--- src/rtl/sobel_edge_detect.sv ---
// Sobel 3x3 edge detector: 4-stage pipeline producing one edge pixel per valid window.
// Define SOBEL_GRAY_OUT_EN for a saturated grey-level magnitude output instead of the binary edge.
module sobel_edge_detect #(
    parameter int unsigned COL       = 30,
    parameter int unsigned ROW       = 30,
    parameter int unsigned THRESHOLD = 100
) (
    input  logic       clk,
    input  logic       rst_n,
    input  logic       valid_in,
    input  logic [7:0] matrix_11,
    input  logic [7:0] matrix_12,
    input  logic [7:0] matrix_13,
    input  logic [7:0] matrix_21,
    input  logic [7:0] matrix_22,
    input  logic [7:0] matrix_23,
    input  logic [7:0] matrix_31,
    input  logic [7:0] matrix_32,
    input  logic [7:0] matrix_33,
    output logic [7:0] dout,
    output logic       valid_out,
    output logic       eol,
    output logic       frame_done
);

    localparam int CW = (COL > 1) ? $clog2(COL) : 1;
    localparam int RW = (ROW > 1) ? $clog2(ROW) : 1;
    localparam logic [CW-1:0] COL_LAST = CW'(COL - 1);
    localparam logic [RW-1:0] ROW_LAST = RW'(ROW - 1);

    logic [3:0]    vld_q, vld_d;
    logic [9:0]    gx_p_q, gx_p_d, gx_n_q, gx_n_d;
    logic [9:0]    gy_p_q, gy_p_d, gy_n_q, gy_n_d;
    logic [9:0]    abs_gx_q, abs_gx_d, abs_gy_q, abs_gy_d;
    logic [10:0]   mag_q, mag_d;
    logic [7:0]    dout_q, dout_d;
    logic [CW-1:0] col_q, col_d;
    logic [RW-1:0] row_q, row_d;

    // a + 2b + c, widened to 10 bits so the worst case (1020) fits
    function automatic logic [9:0] wsum(input logic [7:0] a, input logic [7:0] b,
                                        input logic [7:0] c);
        return {2'b00, a} + {1'b0, b, 1'b0} + {2'b00, c};
    endfunction

    function automatic logic [9:0] absdiff(input logic [9:0] p, input logic [9:0] n);
        return (p >= n) ? (p - n) : (n - p);
    endfunction

    always_comb begin
        vld_d    = {vld_q[2:0], valid_in};
        gx_p_d   = gx_p_q;
        gx_n_d   = gx_n_q;
        gy_p_d   = gy_p_q;
        gy_n_d   = gy_n_q;
        abs_gx_d = abs_gx_q;
        abs_gy_d = abs_gy_q;
        mag_d    = mag_q;
        dout_d   = dout_q;
        col_d    = col_q;
        row_d    = row_q;

        if (valid_in) begin
            gx_p_d = wsum(matrix_13, matrix_23, matrix_33);
            gx_n_d = wsum(matrix_11, matrix_21, matrix_31);
            gy_p_d = wsum(matrix_31, matrix_32, matrix_33);
            gy_n_d = wsum(matrix_11, matrix_12, matrix_13);
        end

        if (vld_q[0]) begin
            abs_gx_d = absdiff(gx_p_q, gx_n_q);
            abs_gy_d = absdiff(gy_p_q, gy_n_q);
        end

        if (vld_q[1]) begin
            mag_d = {1'b0, abs_gx_q} + {1'b0, abs_gy_q};
        end

        if (vld_q[2]) begin
`ifdef SOBEL_GRAY_OUT_EN
            dout_d = (mag_q > 11'd255) ? 8'd255 : mag_q[7:0];
`else
            // 32-bit compare so thresholds above the 11-bit range still work
            dout_d = ({21'd0, mag_q} >= 32'(THRESHOLD)) ? 8'd255 : 8'd0;
`endif
        end

        if (vld_q[3]) begin
            if (col_q == COL_LAST) begin
                col_d = '0;
                row_d = (row_q == ROW_LAST) ? '0 : row_q + RW'(1);
            end else begin
                col_d = col_q + CW'(1);
            end
        end
    end

    always_ff @(posedge clk or negedge rst_n) begin
        if (!rst_n) begin
            vld_q    <= '0;
            gx_p_q   <= '0;
            gx_n_q   <= '0;
            gy_p_q   <= '0;
            gy_n_q   <= '0;
            abs_gx_q <= '0;
            abs_gy_q <= '0;
            mag_q    <= '0;
            dout_q   <= '0;
            col_q    <= '0;
            row_q    <= '0;
        end else begin
            vld_q    <= vld_d;
            gx_p_q   <= gx_p_d;
            gx_n_q   <= gx_n_d;
            gy_p_q   <= gy_p_d;
            gy_n_q   <= gy_n_d;
            abs_gx_q <= abs_gx_d;
            abs_gy_q <= abs_gy_d;
            mag_q    <= mag_d;
            dout_q   <= dout_d;
            col_q    <= col_d;
            row_q    <= row_d;
        end
    end

    assign dout       = dout_q;
    assign valid_out  = vld_q[3];
    assign eol        = vld_q[3] && (col_q == COL_LAST);
    assign frame_done = eol && (row_q == ROW_LAST);

endmodule

--- config.mk ---
export PLATFORM = asap7
export DESIGN_NAME = sobel_edge_detect
export DESIGN_NICKNAME = d
export VERILOG_FILES = /design/src/rtl/sobel_edge_detect.sv
export SDC_FILE = /design/constraint.sdc
export NUM_CORES = 1
export LEC_CHECK = 0
export ABC_AREA = 1
export BUFFER_PORTS_ARGS = -buffer_cell BUFx2_ASAP7_75t_R
export CORE_MARGIN = 1
export CORE_UTILIZATION = 30
export CORNER = TC
export DETAILED_ROUTE_END_ITERATION = 10
export HOLD_SLACK_MARGIN = 5.0
export PLACE_DENSITY = 0.59
export SLEW_MARGIN = 5
export SYNTH_ARGS = -nofsm -noshare
export SYNTH_HDL_FRONTEND = slang
export SYNTH_SLANG_ARGS = --single-unit
--- constraint.sdc ---
# times in ps, capacitances in fF
create_clock -name clk -period 477 [get_ports clk]
set_input_delay 23.85 -clock clk [delete_from_list [all_inputs] [get_ports clk]]
set_output_delay 23.85 -clock clk [all_outputs]
set_load 5 [all_outputs]
==> results of run 1 <==
==> power groups by stage <==
stage	Sequential (mW)	Combinational (mW)	Clock, mW
3_5_place_dp	0.369	1.06	0
6_report	0.361	1.06	0.135
5_1_grt	0.368	1.12	0.145
4_1_cts	0.363	1.07	0.139
3_3_place_gp	0.367	1.05	0
2_1_floorplan	0.347	0.991	0
==> layout make-up <==
class,count,area share (%)
multi-input cells,755,59.0
inverters,180,5.71
well taps,148,3.13
repair buffers,95,5.10
flip-flops and latches,84,23.1
clock buffers,13,1.14
tie cells,84,2.67
clock inverters,2,0.138
==> final timing paths <==
kind / to / slack (ps) / cells past startpoint
setup / recovery: abs_gx_q[2] / 76 / 9
hold / removal: abs_gx_q[0] / 8 / 4
setup reg to reg: abs_gx_q[2] / 76 / 9
hold reg to reg: dout[6] / 54 / 1
max in group asynchronous: gx_n_q[1] / 406 / 4
min in group clk: gx_p_q[9] / 11 / 5
==> flip-flops by register name, summed over array words and instances (netlist names) <==
| signal | flops |
|---|---|
| dout | 1 |
| gx_n_q | 10 |
| row_q | 5 |
| gy_n_q | 10 |
| mag_q | 9 |
| col_q | 5 |
| gy_p_q | 10 |
| vld_q | 4 |
| abs_gx_q | 10 |
| abs_gy_q | 10 |
| gx_p_q | 10 |
==> synth_stat cells, types with 4 or more instances <==
cell type | number | area (µm²)
INVx1 | 180 | 7.87
NAND2x1 | 156 | 13.6
NOR2x1 | 128 | 11.2
AOI21x1 | 89 | 10.4
DFFASRHQNx1 | 84 | 31.8
AO21x1 | 75 | 6.56
OAI21x1 | 72 | 8.40
OA21x2 | 35 | 3.57
XOR2x2 | 34 | 5.45
AND2x2 | 32 | 2.80
FAx1 | 32 | 6.53
BUFx2 | 21 | 1.53
XNOR2x2 | 21 | 3.37
OR2x2 | 16 | 1.40
AND3x1 | 15 | 1.31
OR3x1 | 12 | 1.05
OAI22x1 | 8 | 1.17
BUFx3 | 5 | 0.437
BUFx6f | 5 | 0.729
AO22x1 | 4 | 0.525
AOI211x1 | 4 | 0.700
NOR3x1 | 4 | 0.642
==> kinds of logic after synthesis <==
logic type,share of synthesized area [%]
xor gates and xnor gates,7.54
buffers and inverters,8.71
and+or+nand+nor,26.9
adders and majority gates,5.27
other,0.0353
AOI/OAI and AO/OA,25.9
DFF,25.7
==> per-layer routing <==
| layer | GRT usage [%] | vias to the layer above | share of wire, % |
|---|---|---|---|
| M1 | - | 3463 | - |
| M2 | 13.6 | 4631 | 42 |
| M3 | 12.0 | 272 | 50 |
| M4 | 1.98 | 16 | 7.3 |
| M5 | 1.09 | 0 | 1.1 |
| M6 | 0 | 0 | 0 |
| M7 | 0 | - | 0 |
==> through the flow <==
stage          area, µm²  power, mW
6_report             138       1.55
2_1_floorplan        128       1.34
4_1_cts              138       1.57
3_3_place_gp         135       1.42
5_1_grt              138       1.64
3_5_place_dp         135       1.43
==> worst max-delay path, cell delays in order, from the launching register on <==
cell,delay (ps)
DFFASRHQNx1,91
XOR2x1,43
NOR2x2,29
AOI21x1,19
OAI21x1,24
AOI21x1,91
NAND2x1,24
AOI21x1,19
OAI21x1,17
NAND2x2,17
==> timing repair <==
item,CTS,global route
hold buffers,15,0
resized for setup,0,0
endpoints found under the hold margin,93,0
==> flow_summary.ini, run 1 <==
[power]
p_sw_share_pct = 49.7
p_switching_mw = 0.773
p_clk_share_pct = 8.7
pwr-share-seq_pct = 23.2
power_density_nw_per_um2 = 11300
pwr-share-comb_pct = 68.1
p_leak_nw = 84.9
peakVddDrop_v = 0.00285
p_int_mw = 0.782

[detailed_routing]
wl_m3_um = 1150
first_iter_violations = 110
wl_m4_um = 168
drt-m2-wl_um = 957
route.detailed.drc = 0
routed_wirelength_um = 2300
drt_first_pass_iters = 3
wire_per_inst_um = 1.69
vias = 8382
routed_via_density = 6.16
ant_nets = 0

[clock_network]
h-tree-depth = 3
cts_root_buffer = BUFx4
clk_latency_ps = 69
cts_buffer_depth = 2
cts.sinks = 84
numCtsBuffers = 9
cts_tree = built
cts_setup_buffers = 0
clkTransAtPathRegs_ps = 28

[final_layout]
mostFrequentLayoutCells = INVx1, NAND2x1, NOR2x1
fillers = 2059
num_antenna_cells = 0
fin_cells = 1361
finish.utilization_pct = 34.1
areaGrowthSynthToFinish_pct = 11.1
multi_input_area_um2 = 81.3
final_common_cell = INVx1
fin_nets = 1316
drive_above_1_share_pct = 21.1
regArea_um2 = 31.8

[critical_path]
critPathLaunchType = flop
crit_start = gx_p_q[5]
end_kind = flop
timing.rr.start = gx_p_q[5]
arrival_ps = 448
worstPathRequired_ps = 524
critPathMaxFanout = 18
critPathKind = reg -> reg

[outcome]
status = finished clean

[logic_synthesis]
postSynthCellCount = 1053
syn-cell-area_um2 = 124
synth-seq-area-share_pct = 25.7
ys.flop_type = DFFASRHQNx1
avgSynthCellArea_um2 = 0.118
ys_warn_count = 1
async_flop_share_pct = 100
synth_seq_cells = 84
ys_types = 32

[timing]
rsz0062_at_grt = no
slew_violations = 0
setup_ws_ps = 76.4
fmax_ghz = 2.50
fin_setup_tns_ps = 0
finClkSkew_ps = 6.68
setup_violations = 0
hold_viol_final = 0
worstMarginPinSlew_ps = 274
max-slew-margin-rel_pct = 14.5
final.period_utilization_pct = 84.0
whs_ps = 8.15
period_minus_slack_ps = 401

[floorplan]
die_width_um = 22.3
boundaryPins = 86
core_um2 = 405
die_h_um = 22.3
initial_utilization_pct = 30.6
die_area_um2 = 499
row_count = 74

[global_route]
grt_pass1_vias = 8106
grt_pass1_wl_um = 3880
grt_max_degree = 85
overflow = 0
track_usage_pct = 5.89

[hold_path]
hp-class = in -> async

[place]
io_buffers = 77
placed_cells = 1331
place_hpwl_um = 1950
pre_cts_slack_ps = 77.6
gp_congestion = 0.584

[run]
maxCapViolations = 0
No activity file was read; power rests on OpenSTA's default activity.
==> inputs of run 2 (changes only) <==
--- a/config.mk
+++ b/config.mk
@@ -12,7 +12,7 @@
 export CORNER = TC
 export DETAILED_ROUTE_END_ITERATION = 10
 export HOLD_SLACK_MARGIN = 5.0
-export PLACE_DENSITY = 0.59
+export PLACE_DENSITY = 0.61
 export SLEW_MARGIN = 5
 export SYNTH_ARGS = -nofsm -noshare
 export SYNTH_HDL_FRONTEND = slang
==> constraint.sdc (replaced) <==
# times in ps, capacitances in fF
create_clock -name clk -period 320 [get_ports clk]
set_input_delay 16 -clock clk [delete_from_list [all_inputs] [get_ports clk]]
set_output_delay 16 -clock clk [all_outputs]
set_load 5 [all_outputs]
==> run 2 against run 1 <==
Flip-flop and latch count unchanged. Setup slack got worse by 69 ps. Critical endpoint is now abs_gx_q[8]. Largest cell class unchanged. Cell area grew 10%.
==> flow_summary.ini, run 2 (synthesis results as in run 1) <==
[outcome]
status = finished clean

[critical_path]
worstRegToRegCells = 10
slowest_delay_ps = 75
worstPathRequired_ps = 368
worstPathBufferInverterCount = 1
end_kind = flop
arrival_ps = 361
cp_cell_sequence = XNOR2x2, AND2x2, NAND2x2, OAI21x1, AOI21x1, BUFx6f, NAND2x1, AOI21x1, OAI21x1, NAND2x1
r2r_end = abs_gx_q[8]
r2r_setup_slack_ps = 7
timing.rr.start = gx_n_q[2]
cp_top_family = flip-flops
critPathLaunchType = flop
critPathKind = reg -> reg
worst_path_max_delay_cell = DFFASRHQNx1
critPathMaxFanout = 11

[timing]
max-slew-margin-rel_pct = 46.0
period_minus_slack_ps = 313
worstMarginPinSlew_ps = 173
final.period_utilization_pct = 97.7
hold_viol_final = 0
fmax_ghz = 3.20
rsz0062_at_grt = yes
slew_violations = 0
setup_violations = 0
finClkSkew_ps = 5.56

[final_layout]
fin_nets = 1453
num_antenna_cells = 0
areaGrowthSynthToFinish_pct = 22.6
drive_above_1_share_pct = 30.9
mostFrequentLayoutCells = INVx1, NAND2x1, NOR2x1
final_cell_area_um2 = 152
finish.utilization_pct = 37.6
fillers = 2063
final_common_cell = INVx1

[floorplan]
die_h_um = 22.3
boundaryPins = 86
initial_utilization_pct = 30.6
die_area_um2 = 499
row_count = 74
core_um2 = 405
die_width_um = 22.3

[power]
power_density_nw_per_um2 = 16900
peakVddDrop_v = 0.00437
pwr-share-comb_pct = 72.3
p_switching_mw = 1.24
p_clk_share_pct = 7.7
p_int_mw = 1.33
p_sw_share_pct = 48.3
p_leak_nw = 102
pwr-share-seq_pct = 20.0

[place]
gp_congestion = 0.598
dpl_cell_area_um2 = 145
io_buffers = 77
place_hpwl_um = 2120

[detailed_routing]
drt_first_pass_iters = 3
wire_per_inst_um = 1.64
wl_m4_um = 179
route.detailed.drc = 0
wl_m3_um = 1210
first_iter_violations = 118
routed_wirelength_um = 2470
vias = 9087
drt-m2-wl_um = 1040
ant_nets = 0
routed_via_density = 6.06

[hold_path]
hp-class = in -> reg
min_delay_worst_endpoint = gx_n_q[0]
hold_path_depth = 5
hold_start = matrix_31[0]

[run]
maxCapViolations = 0

[global_route]
grt_pass1_vias = 8673
overflow = 0
track_usage_pct = 6.20
grt_pass1_wl_um = 4100
grt_max_degree = 64

[clock_network]
clkTransAtPathRegs_ps = 30
cts.sinks = 84
cts_root_buffer = BUFx4
numCtsBuffers = 9
cts_buffer_depth = 2
clk_latency_ps = 68
h-tree-depth = 3
cts_tree = built
-- run 2: layout make-up --
type | count | area, µm² | area share, %
Clock buffer | 11 | 1.20 | 0.786
Sequential cell | 84 | 31.8 | 20.9
Multi-Input combinational cell | 755 | 82.1 | 54.0
Tie cell | 84 | 3.67 | 2.42
Clock inverter | 5 | 0.919 | 0.604
Timing Repair Buffer | 232 | 19.5 | 12.8
Inverter | 180 | 8.51 | 5.60
Tap cell | 148 | 4.32 | 2.84
-- run 2: how the worst max path moves through the flow --
stage	from	end	slack, ps	cells past startpoint
global route	gx_n_q[3]	abs_gx_q[8]	-5	11
global placement	matrix_13[2]	gx_p_q[7]	-50	10
finish	gx_n_q[2]	abs_gx_q[8]	7	10
CTS	gx_p_q[5]	abs_gx_q[8]	-0.2	12
floorplan	gx_n_q[4]	abs_gx_q[5]	-27	10
detailed placement	matrix_13[2]	gx_p_q[7]	-49	10
-- run 2: stage by stage --
step / setup slack (ps) / hold slack, ps / setup TNS, ps / power (mW) / cells
floorplan: -26.7 / -5.16 / -349 / 2.01 / 1136
global placement: -50.5 / 42.9 / -372 / 2.28 / 1429
detailed placement: -49.0 / 42.1 / -421 / 2.30 / 1429
CTS: -0.155 / 5.21 / -0.155 / 2.51 / 1473
global route: -5.03 / 7.91 / -15.9 / 2.69 / 1499
finish: 7.25 / 10.7 / 0 / 2.57 / 1499
-- run 2: tightest hold or removal path, stage by stage --
cell     delay (ps)
BUFx2            16
BUFx2            24
NOR2x1           11
OA21x2           21
AOI21x1           8
-- run 2: metal layers --
layer  GRT usage (%)  up-vias  share of wire, %
M1                 -     3737                 -
M2              14.6     5007                42
M3              12.5      310                49
M4              2.02       33               7.3
M5              1.01        0               1.3
M6                 0        0                 0
M7                 0        -                 0
-- run 2: repair_timing --
item	in CTS	in global routing
gates resized for setup	2	16
pin swaps	2	18
endpoints found under the setup margin	8	17
gates cloned	0	1
setup buffers	6	24
hold buffers	22	1
endpoints found under the hold margin	35	1
-- run 2: power groups by stage --
| stage | registers [mW] | logic [mW] | clock network [mW] |
|---|---|---|---|
| final | 0.514 | 1.85 | 0.197 |
| after global routing | 0.524 | 1.95 | 0.210 |
| after global placement | 0.530 | 1.75 | 0 |
| after detailed placement | 0.532 | 1.77 | 0 |
| after CTS | 0.521 | 1.79 | 0.200 |
| after floorplan | 0.517 | 1.49 | 0 |
